--- src/rtl/pc_seq_ctrl_if.sv ---
// Datapath-facing bundle of the PC sequencer: ROM fetch, decode inputs, ALU flags and link/status outputs.
// The master modport is the sequencer side; the slave modport is the surrounding datapath.
interface pc_seq_ctrl_if #(
    parameter int PC_W = 10
);
    logic            stall;
    logic [31:0]     instr;
    logic [31:0]     imm;
    logic [31:0]     rs1_val;
    logic            alu_zero;
    logic            alu_lt;
    logic            alu_ltu;
    logic [PC_W-3:0] imem_addr;
    logic [PC_W-1:0] pc;
    logic            link_we;
    logic [31:0]     link_data;
    logic            br_taken;
    logic            halted;
    logic            fault;
    logic [31:0]     instret;

    modport master (
        input  stall, instr, imm, rs1_val, alu_zero, alu_lt, alu_ltu,
        output imem_addr, pc, link_we, link_data, br_taken, halted, fault, instret
    );

    modport slave (
        output stall, instr, imm, rs1_val, alu_zero, alu_lt, alu_ltu,
        input  imem_addr, pc, link_we, link_data, br_taken, halted, fault, instret
    );
endinterface

--- src/rtl/pc_seq_ctrl.sv ---
// Program-counter sequencer: FETCH/EXEC/HALT flow, branch/JAL/JALR resolution, link strobe, retire count.
// Optional macro MISALIGN_TRAP_EN: misaligned taken targets halt with fault instead of being truncated.
module pc_seq_ctrl #(
    parameter int              PC_W     = 10,
    parameter logic [PC_W-1:0] RESET_PC = '0,
    parameter logic [6:0]      HALT_OPC = 7'h7f
) (
    input logic           clk,
    input logic           rst,
    pc_seq_ctrl_if.master bus
);

    localparam logic [6:0] OPC_BRANCH = 7'b1100011;
    localparam logic [6:0] OPC_JAL    = 7'b1101111;
    localparam logic [6:0] OPC_JALR   = 7'b1100111;

    typedef enum logic [1:0] {
        FETCH,
        EXEC,
        HALT
    } state_t;

    state_t          state;
    logic [PC_W-1:0] pc_q;
    logic [31:0]     instret_q;
    logic [31:0]     link_data_q;
    logic            link_we_q;
    logic            br_taken_q;
    logic            halted_q;
    logic            fault_q;

    logic [6:0]      opcode;
    logic [2:0]      funct3;
    logic [PC_W-1:0] pc_plus4;
    logic [PC_W-1:0] br_target;
    logic [PC_W-1:0] jalr_sum;
    logic [PC_W-1:0] raw_target;
    logic [PC_W-1:0] target;
    logic            branch_cond;
    logic            is_halt;
    logic            redirect;
    logic            link;
    logic            misalign;
    logic            unused_bits;

    assign opcode    = bus.instr[6:0];
    assign funct3    = bus.instr[14:12];
    assign pc_plus4  = pc_q + PC_W'(4);
    assign br_target = pc_q + bus.imm[PC_W-1:0];
    assign jalr_sum  = bus.rs1_val[PC_W-1:0] + bus.imm[PC_W-1:0];

    assign unused_bits = ^{bus.instr[31:15], bus.instr[11:7],
                           bus.imm[31:PC_W], bus.rs1_val[31:PC_W]};

    always_comb begin
        branch_cond = 1'b0;
        case (funct3)
            3'b000:  branch_cond = bus.alu_zero;
            3'b001:  branch_cond = !bus.alu_zero;
            3'b100:  branch_cond = bus.alu_lt;
            3'b101:  branch_cond = !bus.alu_lt;
            3'b110:  branch_cond = bus.alu_ltu;
            3'b111:  branch_cond = !bus.alu_ltu;
            default: branch_cond = 1'b0;
        endcase
    end

    // Halt opcode is checked first so a custom HALT_OPC always wins over the decode below.
    always_comb begin
        is_halt    = 1'b0;
        redirect   = 1'b0;
        link       = 1'b0;
        raw_target = br_target;
        if (opcode == HALT_OPC) begin
            is_halt = 1'b1;
        end else begin
            case (opcode)
                OPC_BRANCH: begin
                    redirect   = branch_cond;
                    raw_target = br_target;
                end
                OPC_JAL: begin
                    redirect   = 1'b1;
                    link       = 1'b1;
                    raw_target = br_target;
                end
                OPC_JALR: begin
                    redirect   = 1'b1;
                    link       = 1'b1;
                    raw_target = {jalr_sum[PC_W-1:1], 1'b0};
                end
                default: begin
                    redirect   = 1'b0;
                    link       = 1'b0;
                    raw_target = br_target;
                end
            endcase
        end
    end

`ifdef MISALIGN_TRAP_EN
    assign misalign = redirect && (raw_target[1:0] != 2'b00);
    assign target   = raw_target;
`else
    assign misalign = 1'b0;
    assign target   = raw_target & ~PC_W'(3);
`endif

    always_ff @(posedge clk) begin
        if (rst) begin
            state       <= FETCH;
            pc_q        <= RESET_PC;
            instret_q   <= '0;
            link_data_q <= '0;
            link_we_q   <= 1'b0;
            br_taken_q  <= 1'b0;
            halted_q    <= 1'b0;
            fault_q     <= 1'b0;
        end else begin
            link_we_q  <= 1'b0;
            br_taken_q <= 1'b0;
            case (state)
                FETCH: begin
                    state <= EXEC;
                end
                EXEC: begin
                    // A stalled instruction has no side effects at all, including a pending halt.
                    if (!bus.stall) begin
                        if (is_halt) begin
                            state    <= HALT;
                            halted_q <= 1'b1;
                        end else if (misalign) begin
                            state    <= HALT;
                            halted_q <= 1'b1;
                            fault_q  <= 1'b1;
                        end else begin
                            state       <= FETCH;
                            pc_q        <= redirect ? target : pc_plus4;
                            br_taken_q  <= redirect;
                            link_we_q   <= link;
                            link_data_q <= 32'(pc_plus4);
                            instret_q   <= instret_q + 32'd1;
                        end
                    end
                end
                HALT: begin
                    state    <= HALT;
                    halted_q <= 1'b1;
                end
                default: begin
                    state <= FETCH;
                end
            endcase
        end
    end

    assign bus.imem_addr = pc_q[PC_W-1:2];
    assign bus.pc        = pc_q;
    assign bus.link_we   = link_we_q;
    assign bus.link_data = link_data_q;
    assign bus.br_taken  = br_taken_q;
    assign bus.halted    = halted_q;
    assign bus.fault     = fault_q;
    assign bus.instret   = instret_q;

endmodule
--- src/flat_wrapper.sv ---
// flat-port wrapper written by rule: the top's interface ports become plain ports
module pc_seq_ctrl_flat 
#(
    parameter int              PC_W     = 10,
    parameter logic [PC_W-1:0] RESET_PC = '0,
    parameter logic [6:0]      HALT_OPC = 7'h7f
)
  (clk, rst, bus_stall, bus_instr, bus_imm, bus_rs1_val, bus_alu_zero, bus_alu_lt, bus_alu_ltu, bus_imem_addr, bus_pc, bus_link_we, bus_link_data, bus_br_taken, bus_halted, bus_fault, bus_instret);
  pc_seq_ctrl_if #(.PC_W(PC_W)) bus_i ();
  input logic clk;
  input logic rst;
  input wire logic [$bits(bus_i.stall)-1:0] bus_stall;
  input wire logic [$bits(bus_i.instr)-1:0] bus_instr;
  input wire logic [$bits(bus_i.imm)-1:0] bus_imm;
  input wire logic [$bits(bus_i.rs1_val)-1:0] bus_rs1_val;
  input wire logic [$bits(bus_i.alu_zero)-1:0] bus_alu_zero;
  input wire logic [$bits(bus_i.alu_lt)-1:0] bus_alu_lt;
  input wire logic [$bits(bus_i.alu_ltu)-1:0] bus_alu_ltu;
  output wire logic [$bits(bus_i.imem_addr)-1:0] bus_imem_addr;
  output wire logic [$bits(bus_i.pc)-1:0] bus_pc;
  output wire logic [$bits(bus_i.link_we)-1:0] bus_link_we;
  output wire logic [$bits(bus_i.link_data)-1:0] bus_link_data;
  output wire logic [$bits(bus_i.br_taken)-1:0] bus_br_taken;
  output wire logic [$bits(bus_i.halted)-1:0] bus_halted;
  output wire logic [$bits(bus_i.fault)-1:0] bus_fault;
  output wire logic [$bits(bus_i.instret)-1:0] bus_instret;
  assign bus_i.stall = bus_stall;
  assign bus_i.instr = bus_instr;
  assign bus_i.imm = bus_imm;
  assign bus_i.rs1_val = bus_rs1_val;
  assign bus_i.alu_zero = bus_alu_zero;
  assign bus_i.alu_lt = bus_alu_lt;
  assign bus_i.alu_ltu = bus_alu_ltu;
  assign bus_imem_addr = bus_i.imem_addr;
  assign bus_pc = bus_i.pc;
  assign bus_link_we = bus_i.link_we;
  assign bus_link_data = bus_i.link_data;
  assign bus_br_taken = bus_i.br_taken;
  assign bus_halted = bus_i.halted;
  assign bus_fault = bus_i.fault;
  assign bus_instret = bus_i.instret;
  pc_seq_ctrl #(.PC_W(PC_W), .RESET_PC(RESET_PC), .HALT_OPC(HALT_OPC)) u_core (.clk(clk), .rst(rst), .bus(bus_i));
endmodule
--- config.mk ---
export PLATFORM = ihp-sg13g2
export DESIGN_NAME = pc_seq_ctrl_flat
export DESIGN_NICKNAME = d
export VERILOG_FILES = /design/src/rtl/pc_seq_ctrl_if.sv /design/src/rtl/pc_seq_ctrl.sv /design/src/flat_wrapper.sv
export SDC_FILE = /design/constraint.sdc
export NUM_CORES = 1
export LEC_CHECK = 0
export BUFFER_PORTS_ARGS = -buffer_cell sg13g2_buf_2
export CAP_MARGIN = 20
export CORE_UTILIZATION = 30
export DETAILED_ROUTE_END_ITERATION = 7
export MAX_ROUTING_LAYER = Metal4
export PLACE_DENSITY = 0.66
export SYNTH_ARGS = -nofsm -noshare
export SYNTH_HDL_FRONTEND = slang
export SYNTH_SLANG_ARGS = --single-unit
--- constraint.sdc ---
create_clock -name clk -period 5.7 [get_ports clk]
set_input_delay 1.14 -clock clk [delete_from_list [all_inputs] [get_ports clk]]
set_output_delay 1.14 -clock clk [all_outputs]
set_load 0.01 [all_outputs]
--- ihp-sg13g2_excerpts/config.mk ---
# Some lines of ihp-sg13g2/config.mk
# The design's config.mk overrides what is set with ?=.
export DONT_USE_CELLS += \
sg13g2_lgcp_1 \
sg13g2_sighold \
sg13g2_slgcp_1 \
sg13g2_dfrbp_2
export CORE_MARGIN ?= 17.5
export PLACE_DENSITY ?= 0.65
export MIN_ROUTING_LAYER    ?= Metal2
export MAX_ROUTING_LAYER    ?= Metal5
--- ihp-sg13g2_excerpts/tech.lef ---
# Some lines of ihp-sg13g2/lef/sg13g2_tech.lef
LAYER Metal1
  TYPE ROUTING ;
  DIRECTION HORIZONTAL ;
  PITCH 0.42 ;
  WIDTH 0.16 ;
END Metal1
LAYER Metal2
  TYPE ROUTING ;
  DIRECTION VERTICAL ;
  PITCH 0.48 ;
  WIDTH 0.20 ;
END Metal2
LAYER Metal3
  TYPE ROUTING ;
  DIRECTION HORIZONTAL ;
  PITCH 0.42 ;
  WIDTH 0.20 ;
END Metal3
LAYER Metal4
  TYPE ROUTING ;
  DIRECTION VERTICAL ;
  PITCH 0.48 ;
  WIDTH 0.20 ;
END Metal4
LAYER Metal5
  TYPE ROUTING ;
  DIRECTION HORIZONTAL ;
  PITCH 0.42 ;
  WIDTH 0.20 ;
END Metal5
# Some lines of ihp-sg13g2/lef/sg13g2_stdcell.lef
SITE CoreSite
  CLASS CORE ;
  SIZE 0.48 BY 3.78 ;
END CoreSite
--- ihp-sg13g2_excerpts/setRC.tcl ---
# Some lines of ihp-sg13g2/setRC.tcl
# kohm/um and pF/um, for estimates until the routed wires are extracted.
set_layer_rc -layer Metal2 -resistance 2.53519E-03 -capacitance 1.69121E-04
set_layer_rc -layer Metal3 -resistance 1.54329E-03 -capacitance 1.82832E-04
set_layer_rc -layer Metal4 -resistance 6.31424E-04 -capacitance 1.66454E-04
set_layer_rc -layer Metal5 -resistance 6.84051E-04 -capacitance 8.57431E-05
set_wire_rc -signal -resistance 2.07259E-03 -capacitance 1.73072E-04
set_wire_rc -clock -resistance 2.48603E-03 -capacitance 1.44812E-04
--- ihp-sg13g2_excerpts/cells.lib ---
/* Parts of the Liberty data used for synthesis and timing (excerpt, values as in the source).
   Cells: for some kinds of gate, the type with the most total area after synthesis. Some cells of
   the worst setup path after layout are included. Some of that path's arcs have their delay table,
   with only the index points near the path's slews and loads. Of an arc's conditions, only those
   that set its delay on the path are kept. Everything else is left out. */
/* ihp-sg13g2/lib/sg13g2_stdcell_typ_1p20V_25C.lib */
library (sg13g2_stdcell_typ_1p20V_25C) {
  delay_model : table_lookup;
  capacitive_load_unit (1,pf);
  leakage_power_unit : "1pW";
  time_unit : "1ns";
  voltage_unit : "1V";
  nom_temperature : 25;
  nom_voltage : 1.2;
  operating_conditions (sg13g2_stdcell_typ_1p20V_25C) {
    process : 1;
    temperature : 25;
    voltage : 1.2;
  }
  lu_table_template (TIMING_DELAY_7x7ds1) {
    variable_1 : input_net_transition;
    variable_2 : total_output_net_capacitance;
  }
  cell (sg13g2_and4_2) {
    area : 16.3296;
    pin (X) {
      direction : "output";
      function : "(A*B*C*D)";
      max_capacitance : 0.6;
      timing () {
        related_pin : "D";
        timing_sense : positive_unate;
        timing_type : combinational;
        cell_rise (TIMING_DELAY_7x7ds1) {
          index_1 ("0.0966, 0.174, 0.3294");
          index_2 ("0.001, 0.0468");
          values ( \
            "0.1966, 0.295924", \
            "0.218312, 0.318436", \
            "0.252832, 0.35552" \
          );
        }
      }
    }
    pin (A) {
      direction : "input";
      capacitance : 0.00237367;
      rise_capacitance : 0.00236495;
      fall_capacitance : 0.0023824;
    }
    pin (B) {
      direction : "input";
      capacitance : 0.00249258;
      rise_capacitance : 0.00253172;
      fall_capacitance : 0.00245345;
    }
    pin (C) {
      direction : "input";
      capacitance : 0.00249039;
      rise_capacitance : 0.00253879;
      fall_capacitance : 0.00244199;
    }
    pin (D) {
      direction : "input";
      capacitance : 0.0024971;
      rise_capacitance : 0.00255491;
      fall_capacitance : 0.00243929;
    }
  }
  cell (sg13g2_buf_1) {
    area : 7.2576;
    cell_leakage_power : 110.317;
    pin (X) {
      direction : "output";
      function : "A";
      max_capacitance : 0.3;
    }
    pin (A) {
      direction : "input";
      capacitance : 0.00226339;
      rise_capacitance : 0.00229273;
      fall_capacitance : 0.00223405;
    }
  }
  cell (sg13g2_buf_2) {
    area : 9.072;
    pin (X) {
      direction : "output";
      function : "A";
      max_capacitance : 0.6;
      timing () {
        related_pin : "A";
        timing_sense : positive_unate;
        timing_type : combinational;
        cell_fall (TIMING_DELAY_7x7ds1) {
          index_1 ("0.0186, 0.0966");
          index_2 ("0.001, 0.0468, 0.078");
          values ( \
            "0.0610477, 0.122568, 0.157706", \
            "0.0973287, 0.160149, 0.195372" \
          );
        }
      }
    }
    pin (A) {
      direction : "input";
      capacitance : 0.00261926;
      rise_capacitance : 0.002663;
      fall_capacitance : 0.00257552;
    }
  }
  cell (sg13g2_dfrbpq_1) {
    area : 48.9888;
    cell_leakage_power : 510.516;
    pin (Q) {
      direction : "output";
      function : "IQ";
      max_capacitance : 0.3;
    }
    pin (CLK) {
      direction : "input";
      capacitance : 0.00276968;
      rise_capacitance : 0.00296935;
      fall_capacitance : 0.00253673;
    }
    pin (D) {
      direction : "input";
      capacitance : 0.00141962;
      rise_capacitance : 0.00140953;
      fall_capacitance : 0.00142972;
    }
    pin (RESET_B) {
      direction : "input";
      capacitance : 0.00508666;
      rise_capacitance : 0.00509659;
      fall_capacitance : 0.00507838;
    }
    ff (IQ,IQN) {
      clear : "RESET_B'";
      clocked_on : "CLK";
      next_state : "D";
    }
  }
  cell (sg13g2_nand4_1) {
    area : 10.8864;
    pin (Y) {
      direction : "output";
      function : "!(A*B*C*D)";
      max_capacitance : 0.3;
      timing () {
        related_pin : "D";
        timing_sense : negative_unate;
        timing_type : combinational;
        cell_fall (TIMING_DELAY_7x7ds1) {
          index_1 ("0.0966, 0.174");
          index_2 ("0.001, 0.0234");
          values ( \
            "0.108794, 0.289985", \
            "0.1265, 0.313436" \
          );
        }
      }
    }
    pin (A) {
      direction : "input";
      capacitance : 0.00287103;
      rise_capacitance : 0.00290247;
      fall_capacitance : 0.00283958;
    }
    pin (B) {
      direction : "input";
      capacitance : 0.00301034;
      rise_capacitance : 0.00310698;
      fall_capacitance : 0.00291369;
    }
    pin (C) {
      direction : "input";
      capacitance : 0.00302907;
      rise_capacitance : 0.00313842;
      fall_capacitance : 0.00291972;
    }
    pin (D) {
      direction : "input";
      capacitance : 0.00299934;
      rise_capacitance : 0.00312127;
      fall_capacitance : 0.00287742;
    }
  }
  cell (sg13g2_nor2_1) {
    area : 7.2576;
    cell_leakage_power : 82.9235;
    pin (Y) {
      direction : "output";
      function : "!(A+B)";
      max_capacitance : 0.3;
    }
    pin (A) {
      direction : "input";
      capacitance : 0.00304068;
      rise_capacitance : 0.00301218;
      fall_capacitance : 0.00306918;
    }
    pin (B) {
      direction : "input";
      capacitance : 0.00291906;
      rise_capacitance : 0.00299277;
      fall_capacitance : 0.00284534;
    }
  }
  cell (sg13g2_nor2_2) {
    area : 10.8864;
    pin (Y) {
      direction : "output";
      function : "!(A+B)";
      max_capacitance : 0.3;
      timing () {
        related_pin : "B";
        timing_sense : negative_unate;
        timing_type : combinational;
        cell_rise (TIMING_DELAY_7x7ds1) {
          index_1 ("0.0186, 0.0966, 0.174");
          index_2 ("0.001, 0.0234");
          values ( \
            "0.0310609, 0.0993172", \
            "0.0515849, 0.133242", \
            "0.062146, 0.161613" \
          );
        }
      }
    }
    pin (A) {
      direction : "input";
      capacitance : 0.00580332;
      rise_capacitance : 0.0057576;
      fall_capacitance : 0.00584904;
    }
    pin (B) {
      direction : "input";
      capacitance : 0.00560432;
      rise_capacitance : 0.00575112;
      fall_capacitance : 0.00545751;
    }
  }
  cell (sg13g2_xnor2_1) {
    area : 14.5152;
    cell_leakage_power : 194.767;
    pin (Y) {
      direction : "output";
      function : "!(A^B)";
      max_capacitance : 0.3;
    }
    pin (A) {
      direction : "input";
      capacitance : 0.00562179;
      rise_capacitance : 0.00565498;
      fall_capacitance : 0.0055886;
    }
    pin (B) {
      direction : "input";
      capacitance : 0.00508831;
      rise_capacitance : 0.00510961;
      fall_capacitance : 0.00506701;
    }
  }
  cell (sg13g2_xor2_1) {
    area : 14.5152;
    pin (X) {
      direction : "output";
      function : "(A^B)";
      max_capacitance : 0.3;
      timing () {
        related_pin : "B";
        timing_sense : positive_unate;
        timing_type : combinational;
        when : "!A";
        cell_fall (TIMING_DELAY_7x7ds1) {
          index_1 ("0.0966, 0.174");
          index_2 ("0.001, 0.0234");
          values ( \
            "0.112178, 0.174534", \
            "0.133433, 0.197358" \
          );
        }
      }
    }
    pin (A) {
      direction : "input";
      capacitance : 0.00574527;
      rise_capacitance : 0.00581365;
      fall_capacitance : 0.00567688;
    }
    pin (B) {
      direction : "input";
      capacitance : 0.00513561;
      rise_capacitance : 0.00521677;
      fall_capacitance : 0.00505445;
    }
  }
}
**Use of the excerpt's cells after synthesis**

Cells by type:

| library cell | count | area (sq um) |
|---|---|---|
| dfrbpq_1 | 53 | 2,596.4 |
| xnor2_1 | 39 | 566.1 |
| nor2_1 | 68 | 493.5 |
| buf_1 | 58 | 420.9 |
| xor2_1 | 23 | 333.8 |
| buf_2 | 6 | 54.4 |
| nand4_1 | 5 | 54.4 |
| and4_2 | 1 | 16.3 |
| nor2_2 | 1 | 10.9 |
| other types (25) | 204 | 1,948.4 |
| all cells | 458 | 6,495.3 |

**Cell delays on the worst setup path of the routed design**

Extracted parasitics: loads include the wires, and delays are computed at the effective capacitance, not at the whole load.

- Kind: in2reg
- Input arrival: 1.1400 ns

Arc by arc:

| library cell | pins | edges | wire delay to the input (ns) | slew at the input (ns) | load capacitance (pF) | arc delay (ns) |
|---|---|---|---|---|---|---|
| buf_2 | A to X | fall to fall | 0.0000 | 0.0001 | 0.0106 | 0.0652 |
| nor2b_2 | A to Y | fall to rise | 0.0002 | 0.0281 | 0.0121 | 0.0667 |
| nand2b_1 | B to Y | rise to fall | 0.0002 | 0.0664 | 0.0154 | 0.1178 |
| nor3_2 | A to Y | fall to rise | 0.0002 | 0.1026 | 0.0198 | 0.1812 |
| and3_2 | C to X | rise to rise | 0.0006 | 0.1590 | 0.0181 | 0.2071 |
| and4_1 | B to X | rise to rise | 0.0002 | 0.0620 | 0.0208 | 0.2172 |
| and4_2 | D to X | rise to rise | 0.0005 | 0.1074 | 0.0165 | 0.2331 |
| and3_1 | C to X | rise to rise | 0.0003 | 0.0663 | 0.0204 | 0.1861 |
| nand4_1 | D to Y | rise to fall | 0.0003 | 0.0983 | 0.0056 | 0.1464 |
| xor2_1 | B to X | fall to fall | 0.0000 | 0.1086 | 0.0066 | 0.1311 |
| nor2_2 | B to Y | fall to rise | 0.0001 | 0.0705 | 0.0040 | 0.0551 |

- Arrival: 2.7495 ns
- Required time: 5.7558 ns
- Path slack: 3.0063 ns

==> metrics.txt <==
# IOs=188; reg-to-reg critical path startpoint=u_core.bus.instret[1]; Synth top area share=40.0%; number of diodes=0; Worst Skew=0.00433 ns; CTS tree=done; clock latency on the worst-skew pair=0.18 ns; syn_area_per_cell=14.2 um2; drt drc=0; fin crit share=47.3%; clk sinks=53; biggest area consumer among synthesized cells=dfrbpq_1; CORE AREA=21100 um2; max_cap viols=0; WP data required=5.76 ns; First DRT Iteration DRCs=145; Worst Tran Pin Value=0.379 ns; register area share after synthesis=40.0%; Final Net Count=700; synthesized cell area=6500 um2; clk root buf=buf_8; Setup crit end kind=flip-flop; dpl hpwl=11000 um; PostCTS Resize Cnt=0; die width=182 um; crit path max-delay cell type=and4_2; DR vias=3136; post-DR vias/cell=5.24; share of post-route cells with drive strength above 1=18.0%; Area Overhead vs Synth=20.1%; # hold bufs at CTS=0; grt ovf=0; num rows=38; tap cells=0; setup tns final=0 ns; Crit. path cell count=11; cts bufs inserted=9; initial antenna violation count=0; max-fanout violation count=0; relative slew slack=84.9%; Initial Util=30.8%; origin of the worst setup path=bus_stall; port bufs=94; FF-to-FF End=u_core.bus.instret[31]; RSZ-0062 raised after global routing=false; Tot GR Track Use=7.44%; routed wire length=13300 um; first drt pass iteration count=4; Synth Instances=458; Die H=182 um; first-pass GRT wire length=20700 um; Min-Delay Path Class=reg -> reg; Setup crit end=u_core.bus.instret[31]; reg-to-reg slack, setup=3.73 ns; WL/cell=22.2 um; DRT antenna net count=0; Peak VDD IR=0.00207 V; Yosys reg bits=53; Setup violations, final=0; synth warn=1; Fmax=0.371 GHz; LEAKAGE=0.855 uW; worst reg2reg path depth=10; global placement routability congestion=0.726; vias in the first global route=3261; crit-path max FO=4; crit path DAT=2.75 ns; dpl cell area=7580 um2; worst path cell trace=buf_2, nor2b_2, nand2b_1, nor3_2, and3_2, and4_1, and4_2, and3_1, nand4_1, xor2_1, nor2_2; clk buf depth=2; PD cells=102 nW/um2; outcome=completed; CP bufs+invs=1; number of library cell types mapped by synthesis=34; CP top delay family=simple AND/OR/NAND/NOR gates; Synth area leaders=dfrbpq_1, xnor2_1, nor2_1; Post-CTS Setup Bufs=0; Pins Over Slew Limit=0; htree depth=3; filler cell count=1399; Die ar.=33200 um2; Setup crit start kind=input pin; clk slew on worst S/H paths=0.03 ns; Setup CP Type=in -> reg; Hold Violations, Final=0; pin count of the biggest net entering global routing=9; Max stage delay on crit path=0.23 ns; fin area=7800 um2; crit path time final=2.69 ns
## metrics by stage
| stage | utilization, % | worst slack (ns) | hold WS (ns) | power (uW) | cells |
|---|---|---|---|---|---|
| after floorplan | - | 3.04 | 0.261 | 565 | 536 |
| after global placement | 35.9 | 2.82 | 0.276 | 583 | 587 |
| after detailed placement | 35.9 | 2.79 | 0.282 | 584 | 587 |
| after CTS | 37.0 | 2.97 | 0.301 | 799 | 599 |
| after global routing | 37.0 | 2.88 | 0.319 | 822 | 599 |
| final | 37.0 | 3.01 | 0.296 | 793 | 599 |
## final cells by class
type	instances	area (um2)	area share, %
clock buffer	9	212	2.72
clock inverter	3	16.3	0.209
inverter	15	81.6	1.05
multi-input combinational	323	3300	42.3
sequential	53	2600	33.3
tie	80	581	7.44
timing repair buffer	116	1010	13.0
## per-layer routing
layer,routed length [um],vias to the layer above,GRT usage (%),part of all wire [%]
Metal3,6330,36,9.10,48
Metal5,0,-,-,0
Metal1,-,1732,-,-
Metal4,72,0,0,0.54
Metal2,6900,1368,12.7,52
## flip-flops by register name (all words and copies together), names as in the netlist
| register | flops |
|---|---|
| u_core.bus.link_we | 1 |
| u_core.state | 2 |
| u_core.bus.instret | 32 |
| u_core.bus.pc | 8 |
| u_core.bus.link_data | 8 |
| u_core.bus.halted | 1 |
| u_core.bus.br_taken | 1 |
## cell families (layout without fill, tap and decap cells)
kind of cell,count (synthesis),after routing,synth area share (%)
other cells,2,80,0.223
flops,53,53,40.0
simple gates,187,187,24.8
compound gates,70,70,11.1
xor+xnor,62,62,13.9
mux,4,4,1.12
buf+inv,80,143,8.94
## Yosys cell counts
master,number
tielo,1
nand3b_1,2
and4_1,4
and3_1,6
nand2_1,34
tiehi,1
nor2_1,68
nor2b_1,5
mux2_1,4
buf_2,6
a22oi_1,6
or3_1,1
nor4_1,6
o21ai_1,26
a21oi_1,21
buf_1,58
inv_1,15
dfrbpq_1,53
a21o_1,9
nand4_1,5
xnor2_1,39
nand3_1,13
nor2b_2,1
and3_2,1
a221oi_1,8
and4_2,1
nor2_2,1
xor2_1,23
nand2b_1,6
buf_8,1
or2_1,5
and2_1,8
nor3_2,1
nor3_1,19
## worst min path at each step
stage                       to       startpoint  cells past startpoint
2_1_floorplan  u_core.state[0]  u_core.state[1]                      1
3_3_place_gp   u_core.state[0]  u_core.state[1]                      1
4_1_cts        u_core.state[0]  u_core.state[1]                      1
3_5_place_dp   u_core.state[0]  u_core.state[1]                      1
6_report       u_core.state[0]  u_core.state[1]                      1
5_1_grt        u_core.state[0]  u_core.state[1]                      1
## where the power goes
| group | internal (uW) | switching, uW |
|---|---|---|
| Combinational | 26.6 | 41.9 |
| Clock | 118 | 93.5 |
| Sequential | 510 | 2.40 |
| Total | 654 | 138 |
## cell usage in the layout (no fill, tap or decap), types with 19 or more instances in the layout
| master | instances |
|---|---|
| nor2_1 | 68 |
| buf_1 | 22 |
| xor2_1 | 23 |
| tiehi | 53 |
| dfrbpq_1 | 53 |
| tielo | 27 |
| buf_2 | 94 |
| xnor2_1 | 39 |
| nand2_1 | 34 |
| a21oi_1 | 21 |
| nor3_1 | 19 |
| o21ai_1 | 26 |
No activity file was read; power rests on OpenSTA's default activity.
